`config.mk`:
```
export PLATFORM = asap7
export DESIGN_NAME = alu_req_arbiter
export DESIGN_NICKNAME = d
export VERILOG_FILES = /design/src/rtl/alu_req_arbiter_pkg.sv /design/src/rtl/alu_req_arbiter_two_bit_alu.sv /design/src/rtl/alu_req_arbiter.sv
export SDC_FILE = /design/constraint.sdc
export NUM_CORES = 1
export LEC_CHECK = 0
export BUFFER_PORTS_ARGS = -buffer_cell BUFx2_ASAP7_75t_R
export CAP_MARGIN = 20
export CORE_ASPECT_RATIO = 0.8
export CORE_MARGIN = 1
export CORE_UTILIZATION = 48
export CORNER = WC
export CTS_CLUSTER_DIAMETER = 50
export DETAILED_ROUTE_END_ITERATION = 10
export MAX_ROUTING_LAYER = M5
export PLACE_DENSITY = 0.74
export SETUP_SLACK_MARGIN = 50.0
export SLEW_MARGIN = 20
export SYNTH_ARGS = -nofsm -noshare
export SYNTH_HDL_FRONTEND = slang
export SYNTH_SLANG_ARGS = --single-unit
```
`constraint.sdc`:
```
# times in ps, capacitances in fF
create_clock -name clk -period 830 [get_ports clk]
set_input_delay 124.5 -clock clk [delete_from_list [all_inputs] [get_ports clk]]
set_output_delay 124.5 -clock clk [all_outputs]
set_load 5 [all_outputs]
```
`src/rtl/alu_req_arbiter_pkg.sv`:
```
// alu_req_arbiter_pkg: op-code constants and state encoding shared by the arbiter and its ALU
package alu_req_arbiter_pkg;
   localparam logic [1:0] OP_ZERO = 2'b00;
   localparam logic [1:0] OP_ADD  = 2'b01;
   localparam logic [1:0] OP_SUB  = 2'b10;
   localparam logic [1:0] OP_MUL  = 2'b11;
   typedef enum logic {IDLE = 1'b0, HOLD = 1'b1} state_t;
endpackage

```
`src/rtl/alu_req_arbiter_two_bit_alu.sv`:
```
// Two_bit_ALU: combinational 2-bit ALU with a 4-bit result; subtraction wraps modulo 16
module Two_bit_ALU
   import alu_req_arbiter_pkg::*;
(
   input  logic [1:0] op,
   input  logic [1:0] x,
   input  logic [1:0] y,
   output logic [3:0] result
);
   logic [3:0] xw, yw;
   assign xw = {2'b00, x};
   assign yw = {2'b00, y};
   // Select the operation; OP_ZERO yields zero
   always_comb begin
      result = (op == OP_ADD) ? xw + yw :
               (op == OP_SUB) ? xw - yw :
               (op == OP_MUL) ? xw * yw : 4'd0;
   end
endmodule

```
`src/rtl/alu_req_arbiter.sv`:
```
// alu_req_arbiter: round-robin arbiter sharing one 2-bit ALU between two requesters, one registered response slot
module alu_req_arbiter
   import alu_req_arbiter_pkg::*;
(
   input  logic       clk,
   input  logic       rst,
   input  logic       req_valid_0,
   input  logic [1:0] req_op_0,
   input  logic [1:0] req_x_0,
   input  logic [1:0] req_y_0,
   output logic       req_ready_0,
   input  logic       req_valid_1,
   input  logic [1:0] req_op_1,
   input  logic [1:0] req_x_1,
   input  logic [1:0] req_y_1,
   output logic       req_ready_1,
   output logic       rsp_valid,
   input  logic       rsp_ready,
   output logic [3:0] rsp_data,
   output logic       rsp_id,
   output logic [7:0] op_count
);
   state_t     state, state_nx;
   logic       rr_ptr, gnt, gnt_id;
   logic [1:0] alu_op, alu_x, alu_y;
   logic [3:0] alu_res;
   Two_bit_ALU u_alu (.op(alu_op), .x(alu_x), .y(alu_y), .result(alu_res));
   assign rsp_valid = (state == HOLD);
   // Arbitrate when the slot is free or being drained; rr_ptr breaks ties; route the winner to the ALU
   always_comb begin
      gnt         = !rst && (state == IDLE || rsp_ready) && (req_valid_0 || req_valid_1);
      gnt_id      = (req_valid_0 && req_valid_1) ? rr_ptr : req_valid_1;
      req_ready_0 = gnt && !gnt_id;
      req_ready_1 = gnt && gnt_id;
      alu_op      = gnt_id ? req_op_1 : req_op_0;
      alu_x       = gnt_id ? req_x_1  : req_x_0;
      alu_y       = gnt_id ? req_y_1  : req_y_0;
      state_nx    = gnt ? HOLD : (rsp_ready ? IDLE : state);
   end
   // Capture the granted result, advance the pointer, count drained responses saturating at 255
   always_ff @(posedge clk) begin
      if (rst) begin
         state    <= IDLE;
         rsp_data <= 4'd0;
         rsp_id   <= 1'b0;
         rr_ptr   <= 1'b0;
         op_count <= 8'd0;
      end else begin
         state <= state_nx;
         if (gnt) begin
            rsp_data <= alu_res;
            rsp_id   <= gnt_id;
            rr_ptr   <= ~gnt_id;
         end
         if (rsp_valid && rsp_ready && op_count != 8'hFF) op_count <= op_count + 8'd1;
      end
   end
endmodule

```
==> results.md, run 1 <==
STA:
- The total of endpoints with negative setup slack in the final report is 0.
- Setup repair after global routing left no endpoint under its margin.
- The setup clock skew after layout is 4.441 ps.
- The peak clock frequency supported by timing is about 1900 MHz.
- For the pin with the worst max-slew slack, the measured transition is 137.1 ps.
- The number of slew-limit violations in the final report is 0.
- The post-layout worst setup margin is 301.7 ps.
- Summed over all failing endpoints, the final setup total negative slack is 0 ps.
- Dividing the final minimum period by the clock period gives a little under two thirds.
- In this run the tightest slew margin relative to its limit is a little under three fifths.
- The clock period could shrink to between 500 and 600 ps.
- The number of hold violations in the final report is 0.

Synth:
- The synthesized netlist devotes 5.598% of its cell area to XOR and XNOR gates.
- The most common cell in the netlist is INVx1_ASAP7_75t_R.
- The proportion of synthesized flip-flops having asynchronous set or reset is 0%.
- The number of distinct library cells after synthesis is 31.
- The cell type with the largest total area after synthesis is DFFHQNx1_ASAP7_75t_R.
- When the netlist entered floorplanning its net count stood at 167.
- The synthesized netlist devotes 28.50% of its cell area to simple gates.
- A synthesized cell averages about 0.12 um^2.
- By area the synthesized netlist is led by DFFHQNx1_ASAP7_75t_R 25%, INVx1_ASAP7_75t_R 7.1%, OA21x2_ASAP7_75t_R 6.5%.
- After synthesis, the largest family of logic cells by area is compound AO/OA/AOI/OAI gates.
- The top-area cell type share of the netlist area is about a quarter.
- The synthesized netlist cell count is 149.
- Summing the sequential cell areas from Yosys gives 25.45% of the chip area.
- The synthesized netlist devotes 1.187% of its cell area to adder and majority cells.
- Sorting the synthesized cells by how often they occur yields 28 x INVx1_ASAP7_75t_R, 15 x DFFHQNx1_ASAP7_75t_R, 12 x AO21x1_ASAP7_75t_R, 11 x OA21x2_ASAP7_75t_R.
- The synthesized area is between 15 and 20 um^2.
- The synthesized netlist devotes 28.92% of its cell area to compound gates.
- The synthesis-stage register bit count is 15.
- The number of warning messages in the yosys log is 1.
- The most instantiated flip-flop cell in the synthesis netlist is DFFHQNx1_ASAP7_75t_R.

Power and ir drop:
- The total power per unit cell area is 2162 nW/um^2.
- Across the VDD grid, the largest voltage drop is around 600 uV.
- Overall power consumption after layout is estimated at between 0.04 and 0.05 mW.
- The analysis attributes to cell leakage a power of 236.5 nW.

Floorplan:
- Row generation in the floorplan step produced 19 rows.
- The width of the die is 8.690 um.
- The overall die area is 63.89 um^2.
- The standard cell core area is 34.07 um^2.
- The height of the die is approximately 7.4 um.
- The I/O pin count is 33.
- Once the floorplan was initialized, standard cells occupied 50.45% of the core.

Worst setup path:
- Walking the worst path, the cells encountered are BUFx2 -> INVx1 -> AND3x1 -> AND2x2 -> BUFx2.
- The critical path contains buffers and inverters numbering 3 combined.
- The slowest stage of the critical path belongs to the cell AND3x1_ASAP7_75t_R.
- The signal arrival time at the worst endpoint is 404 ps.
- The dominant cell type by count on the critical path is BUFx2_ASAP7_75t_R.
- Along the worst path, the maximum fanout reaches 12.
- The kind of cell with the highest combined delay along the critical path is buffers and inverters.
- The required time at the worst-slack endpoint is 706 ps.
- The endpoint class of the critical path is a primary output.
- The flop-to-flop setup slack is 338 ps.
- The nature of the critical path startpoint is an input port.
- The setup path with the least slack is of type in2out.
- For this run, the slowest stage of the critical path takes 82 ps.

Worst hold path:
- The worst min-delay path category is in2reg.

Cells and area:
- The count of antenna diodes in the layout is 0.
- Cells fill 59.78% of the core in the end.
- In the final layout, the multi-input gates occupy 11.04 um^2.
- The area growth from synthesis to layout is 18.49%.
- The final-layout fill cell count is ~210.
- The flip-flop and latch area is 4.374 um^2.
- Cells with a size suffix above 1 make up 46.11% of the layout.
- Excluding fillers, the count of instances in the completed layout stands at 218.
- The net total in the final layout is 199.

Routing:
- The total iterations of the first detailed-routing run is 2.
- For this block, the via count after detailed routing is approximately 1400.
- The residual antenna-violating net count after detailed routing is 0.
- The detailed router's first-iteration violation count is 49.
- The post-detailed-route DRC marker count is 0.
- The via density per instance is 6.569.
- The post-detailed-routing wire length is 357 um.
- Dividing the detail-routed wire length by the instance count gives about 1.6 um.

Clocking:
- The tree is rooted in a BUFx2_ASAP7_75t_R.
- TritonCTS built the clock tree.
- The number of hold buffers added after CTS was 0.
- Post-CTS timing repair inserted 0 buffers for setup.
- The maximum number of buffers from clock root to sink is 2.
- For this design, the sink count on the clock tree is 15.
- The post-cts resize count is 0.
- The clock input transition at the sequential cells of the worst setup and hold paths is 41 ps.
- At the later pin of the worst-skew pair, clock insertion delay measures ~63 ps.
- The clock buffer count from CTS is 3.
- CTS built an H-tree with a depth of 1.

Global routing:
- The total routing usage reported by global routing is 9.373%.
- The pin count of the biggest net entering global routing is 14.
- The overflow left after global routing is 0.
- The first global-routing pass estimated 590 um of wire.
- The via count of the first global-routing pass is approximately 1400.

Place:
- The final RePlAce weighted congestion is 0.5291.
- The number of placed instances, taps included is 214.
- The wire-length estimate of the detail-placed layout is roughly 290 um.
- The minimum setup slack after placement is roughly 280 ps.
- The number of buffer cells added on primary ports is 32.

Run:
- The total of max-cap violations is 0.

Run status:
- The flow ran to the end, and the final reports show no timing, DRC or antenna violations.
==> state kept, by name, indices dropped and copies added (netlist names) <==
name / cells
rsp_valid: 1
rr_ptr: 1
rsp_data: 4
rsp_id: 1
op_count: 8
==> metal layers <==
metal	global-route usage, %	vias up	wire [um]
M6	-	0	0
M2	16.87	772	161
M7	-	-	0
M5	2.376	0	20
M4	2.620	21	25
M3	13.11	64	150
M1	-	575	-
==> report_power, final <==
part / switching (mW) / total [mW] / internal (mW)
sequential: 0.000526 / 0.0187 / 0.0181
clock: 0.00523 / 0.00904 / 0.00381
combinational: 0.00849 / 0.0163 / 0.00763
==> placed cells by master, fill, tap and decap left out <==
cell type,n
OA211x2_ASAP7_75t_R,8
AOI211x1_ASAP7_75t_R,3
XNOR2x2_ASAP7_75t_R,4
AND4x1_ASAP7_75t_R,6
OR2x2_ASAP7_75t_R,10
NOR2x1_ASAP7_75t_R,6
OA22x2_ASAP7_75t_R,2
BUFx2_ASAP7_75t_R,36
AND2x2_ASAP7_75t_R,6
FAx1_ASAP7_75t_R,1
AND4x2_ASAP7_75t_R,1
NAND3x1_ASAP7_75t_R,2
AO32x1_ASAP7_75t_R,1
OR4x1_ASAP7_75t_R,3
AO211x2_ASAP7_75t_R,1
AO21x1_ASAP7_75t_R,12
OR5x2_ASAP7_75t_R,1
OA21x2_ASAP7_75t_R,11
OAI21x1_ASAP7_75t_R,1
NAND2x1_ASAP7_75t_R,4
INVx1_ASAP7_75t_R,28
AO221x1_ASAP7_75t_R,1
AND3x1_ASAP7_75t_R,10
OA221x2_ASAP7_75t_R,1
DFFHQNx1_ASAP7_75t_R,15
AOI221x1_ASAP7_75t_R,1
XOR2x2_ASAP7_75t_R,2
OR3x1_ASAP7_75t_R,3
==> final cells by class <==
class,instances,area share (%)
Clock buffer,4,1.432
Timing Repair Buffer,32,11.45
Inverter,28,6.013
Tap cell,38,5.440
Multi-Input combinational cell,101,54.19
Sequential cell,15,21.47
==> path summary, 6_finish.rpt <==
check,startpoint,end,cells past startpoint
hold / removal,rst,op_count[0],2
setup / recovery,rst,req_ready_0,5
hold reg to reg,op_count[5],op_count[5],1
setup reg to reg,rr_ptr,rsp_data[1],9
==> per-stage QoR <==
| stage | instance area (um^2) | hold WS [ps] |
|---|---|---|
| floorplan | 17.19 | 89.00 |
| global placement | 20.08 | 95.56 |
| detailed placement | 20.08 | 94.76 |
| CTS | 20.37 | 86.16 |
| global route | 20.37 | 87.95 |
| finish | 20.37 | 87.66 |
==> cells by family (layout without fill, tap and decap cells) <==
kind of cell / Yosys count / in the layout
and+or+nand+nor: 52 / 52
buffers and inverters: 33 / 64
DFF: 15 / 15
AOI/OAI and AO/OA: 42 / 42
xor gates and xnor gates: 6 / 6
adders and majority gates: 1 / 1
Note: power is estimated with default switching activity, not from simulation.
==> run 2: changes to the inputs <==
Settings changed: ABC_AREA from default to 1, PLACE_DENSITY 0.74 to 0.76.
Clock period 830 ps to 460 ps, I/O delays scaled along.
==> results.md, run 2 <==
Place:
- The number of buffer cells added on primary ports came to 32 (unchanged).
- The final RePlAce weighted congestion is 0.5383 (+1.7%).
- The final HPWL from detailed placement was 257.3 um (-12%).

Synth:
- The net count of the mapped netlist is 170 (+1.8%).
- The number of warning messages in the yosys log was 1 (unchanged).
- The top-area cell type share of the netlist area came to 24.79% (-0.65 points).
- The synthesized netlist cell count is 152 (+2.0%).
- The sequential fraction of the synthesis area came to 24.79% (-0.65 points).
- The synthesis-stage register bit count is 15 (unchanged).
- The cell type with the largest total area after synthesis is DFFHQNx1_ASAP7_75t_R.
- The synthesized area was 17.64 um^2 (+2.6%).
- The number of distinct library cells after synthesis is 22 (-29%).
- The share of the synthesized netlist area taken by xor and xnor gates is 6.364% (+0.77 points).
- The proportion of synthesized flip-flops having asynchronous set or reset is 0% (unchanged).
- The dominant combinational cell family by area after synthesis is simple AND/OR/NAND/NOR gates.
- By instance count, the leading cell after synthesis is INVx1_ASAP7_75t_R.
- In the synthesized netlist, the cells that appear most often are 27 x INVx1_ASAP7_75t_R, 24 x NAND2x1_ASAP7_75t_R, 15 x DFFHQNx1_ASAP7_75t_R, 14 x AOI21x1_ASAP7_75t_R, 10 x NOR2x1_ASAP7_75t_R.
- By area the synthesized netlist is led by DFFHQNx1_ASAP7_75t_R 25%, NAND2x1_ASAP7_75t_R 12%, AOI21x1_ASAP7_75t_R 9.3%.
- The synthesized area per cell came to 0.1161 um^2 (+0.60%).
- The synthesized-area fraction occupied by adder cells was 1.157% (-0.030 points).
- The most instantiated flip-flop cell in the synthesis netlist is DFFHQNx1_ASAP7_75t_R.
- The synthesized-area fraction occupied by ao, oa, aoi and oai cells is 23.14% (-5.8 points).
- The area share of and/or/nand/nor cells after synthesis was 35.04% (+6.5 points).

Global routing:
- The via count of the first global-routing pass came to 1387 (-3.6%).
- The pin count of the biggest net entering global routing came to 14 (unchanged).
- The total routing usage reported by global routing came to 8.463% (-0.91 points).
- The overflow left after global routing is 0 (unchanged).
- The global-route wire length before repair is 562 um (-4.7%).

Worst setup path:
- Tracing the worst setup path back leads to its startpoint at rr_ptr.
- The maximum fanout count along the critical path was 7 (-5).
- STA classifies the critical path endpoint as a primary output.
- The worst setup path is of the reg2out kind.
- The destination of the worst register-to-register timing path is rsp_data[1].
- The signal arrival time at the worst endpoint came to 342 ps (-62 ps).
- The worst reg2reg path depth is 8 (-1).
- In this run the worst setup path terminates at req_ready_1.
- The flop-to-flop setup slack was 51 ps (-286 ps).
- STA classifies the critical path startpoint as a flop.
- The required time at the worst-slack endpoint came to 391 ps (-315 ps).
- The launching point of the worst reg2reg path is rr_ptr.

Cells and area:
- The net total in the final layout was 219 (+10%).
- The proportion of layout cells with a drive suffix above 1 is 44.00% (-2.1 points).
- The flip-flop count of the largest register, all copies and words added is 8 (unchanged).
- The top register by number of flip-flops is op_count.
- The largest registers in the layout are op_count x8, rsp_data x4.
- The count of antenna diodes in the layout is 0 (unchanged).
- Leaving out fill and tap cells, the most frequent cells in the layout are 47 x BUFx2_ASAP7_75t_R, 27 x INVx1_ASAP7_75t_R, 22 x NAND2x1_ASAP7_75t_R.
- The commonest non-fill, non-tap cell in the layout is BUFx2_ASAP7_75t_R.
- The area growth from synthesis to layout is 28.10%.

Floorplan:
- The width of the die came to 8.778 um (+1.0%).
- The standard cell core area came to 34.63 um^2 (+1.6%).
- The initial standard-cell utilization of the core is 50.95% (+0.50 points).
- The height of the die is 7.422 um (+0.95%).
- The overall die area came to 65.15 um^2 (+2.0%).
- The number of rows in the core area was 19 (unchanged).
- The I/O pin count is 33 (unchanged).

Routing:
- The wire length on M3 is 154 um (+2.7%).
- The via density per instance is 5.571 (-15%).
- The post-detailed-routing wire length came to 311 um (-13%).
- The post-detailed-route DRC marker count is 0 (unchanged).
- The detailed router's first-iteration violation count is 6 (-88%).
- The highest layer used for signal routing is M5.
- The average wire per cell in the routed design came to 1.307 um (-20%).
- The routed via count was 1326 (-7.4%).
- The M2 wire length is 116 um (-28%).
- The total length of routed M4 wires is 24 um (-4.0%).
- The total iterations of the first detailed-routing run came to 2 (unchanged).
- The residual antenna-violating net count after detailed routing is 0 (unchanged).

Power and ir drop:
- The leakage power figure is 252.6 nW (+6.8%).
- The relative contribution of sequential cells to total power is 40.1% (-2.4 points).
- The peak supply drop is 1213 uV (+100%).
- The total power per unit cell area is 3739 nW/um^2 (+73%).
- The overall power after layout came to 0.08450 mW (+92%).
- The switching part of the total is 35.69% (+3.4 points).
- The combinational share of power is 40.4% (+3.4 points).
- The internal cell power is 0.05409 mW (+83%).
- The part of the power in the clock network was 19.5% (-1.0 points).
- The net load switching power is 0.03016 mW (+110%).

Worst hold path:
- The worst min-delay path category is in2reg.

STA:
- The number of hold violations in the final report is 0 (unchanged).
- The setup clock skew after layout is 4.760 ps (+0.3190 ps).
- The final sum of negative setup slack is 0 ps (unchanged).
- The total of endpoints with negative setup slack in the final report was 0 (unchanged).
- Setup repair after global routing could not meet its margin everywhere.
- The slew at the pin with the worst max-slew slack was 101.4 ps (-35.74 ps).
- The time the final worst path needs with I/O delays and setup is 410.7 ps.
- The final cycle utilization of the critical path is 89.29%.
- The peak clock frequency supported by timing is 2435 MHz.
- The worst max-slew margin expressed relative to the limit was 68.31% (+11 points).
- The number of slew-limit violations in the final report is 0 (unchanged).

Clocking:
- The clock buffer count from CTS is 3 (unchanged).
- TritonCTS built the clock tree.
- The maximum level of the CTS H-tree is 1 (unchanged).
- The maximum number of buffers from clock root to sink is 2 (unchanged).
- The cts-stage hold buffer count was 0 (unchanged).
- The total number of clock tree sinks is 15 (unchanged).
- The clock input transition at the sequential cells of the worst setup and hold paths is 41 ps (about the same).
- Clock tree synthesis selected as its root buffer the cell BUFx2_ASAP7_75t_R.
- The clock latency reported for the late side of the worst-skew pair was 64 ps (about the same).

Run:
- The total of max-cap violations came to 0 (unchanged).

Run status:
- The run finished with clean final reports.
[run 2: changes by cell type in the layout (fill, tap and decap cells not counted), moves of 8 or more]
cell,delta
NAND2x1_ASAP7_75t_R,+18
AOI21x1_ASAP7_75t_R,+14
BUFx2_ASAP7_75t_R,+11
OR2x2_ASAP7_75t_R,-10
AND3x1_ASAP7_75t_R,-9
OA211x2_ASAP7_75t_R,-8
[run 2: cell families after synthesis]
logic type | after synthesis
simple gates | 58
compound gates | 37
buf+inv | 34
flops | 15
xor+xnor | 7
fa+ha+maj | 1
[run 2: critical path, stage by stage (launching register included)]
cell,delay [ps]
DFFHQNx1_ASAP7_75t_R,104
NAND2x2_ASAP7_75t_R,55
NAND2x2_ASAP7_75t_R,25
INVx1_ASAP7_75t_R,22
AND2x2_ASAP7_75t_R,36
BUFx3_ASAP7_75t_R,36
[run 2: stage by stage]
| stage | utilization, % | cell area [um^2] | hold WS [ps] | setup slack, ps | std cells |
|---|---|---|---|---|---|
| after global routing | 65.26 | 22.60 | 47.31 | 34.81 | 238 |
| after floorplan | - | 17.64 | 82.31 | 46.87 | 152 |
| after CTS | 64.46 | 22.32 | 49.69 | 39.84 | 235 |
| after detailed placement | 61.18 | 21.18 | 85.17 | 35.42 | 224 |
| after global placement | 61.18 | 21.18 | 84.70 | 46.69 | 224 |
| final | 65.26 | 22.60 | 50.77 | 49.25 | 238 |
[run 2: worst min path at each step]
stage | from | to | slack (ps) | cells past startpoint
4_1_cts | rsp_ready | rsp_valid | 50 | 3
2_1_floorplan | op_count[7] | op_count[6] | 82 | 1
5_1_grt | rsp_ready | rsp_valid | 47 | 3
3_5_place_dp | op_count[7] | op_count[6] | 85 | 1
3_3_place_gp | op_count[7] | op_count[6] | 85 | 1
6_report | rsp_ready | rsp_valid | 51 | 3
[run 2: area by class of cell]
class                   count  area [um^2]
multi-input cells         103        11.84
repair buffers             47        3.572
clock buffers               4       0.2916
well taps                  38        1.108
inverters                  31        1.414
flip-flops and latches     15        4.374
fillers                   199        12.03
[run 2: power groups by stage]
stage | Combinational (mW) | Clock, mW | Sequential (mW)
after floorplan | 0.0248 | 0 | 0.0351
after global placement | 0.0309 | 0 | 0.0352
after detailed placement | 0.0314 | 0 | 0.0353
after CTS | 0.0336 | 0.0167 | 0.0339
after global routing | 0.0358 | 0.0178 | 0.0340
final | 0.0341 | 0.0165 | 0.0339
[run 2: what timing repair did]
item	4_1_cts	5_1_grt
setup buffers	7	3
setup endpoints to repair	6	8
resized for setup	6	3
pin swaps	4	7
[run 2: routing by layer]
layer  vias to the layer above  track usage (%)
M5                           0            1.953
M7                           -                -
M3                          63            13.89
M4                          26            2.448
M2                         676            13.10
M6                           0                -
M1                         561                -
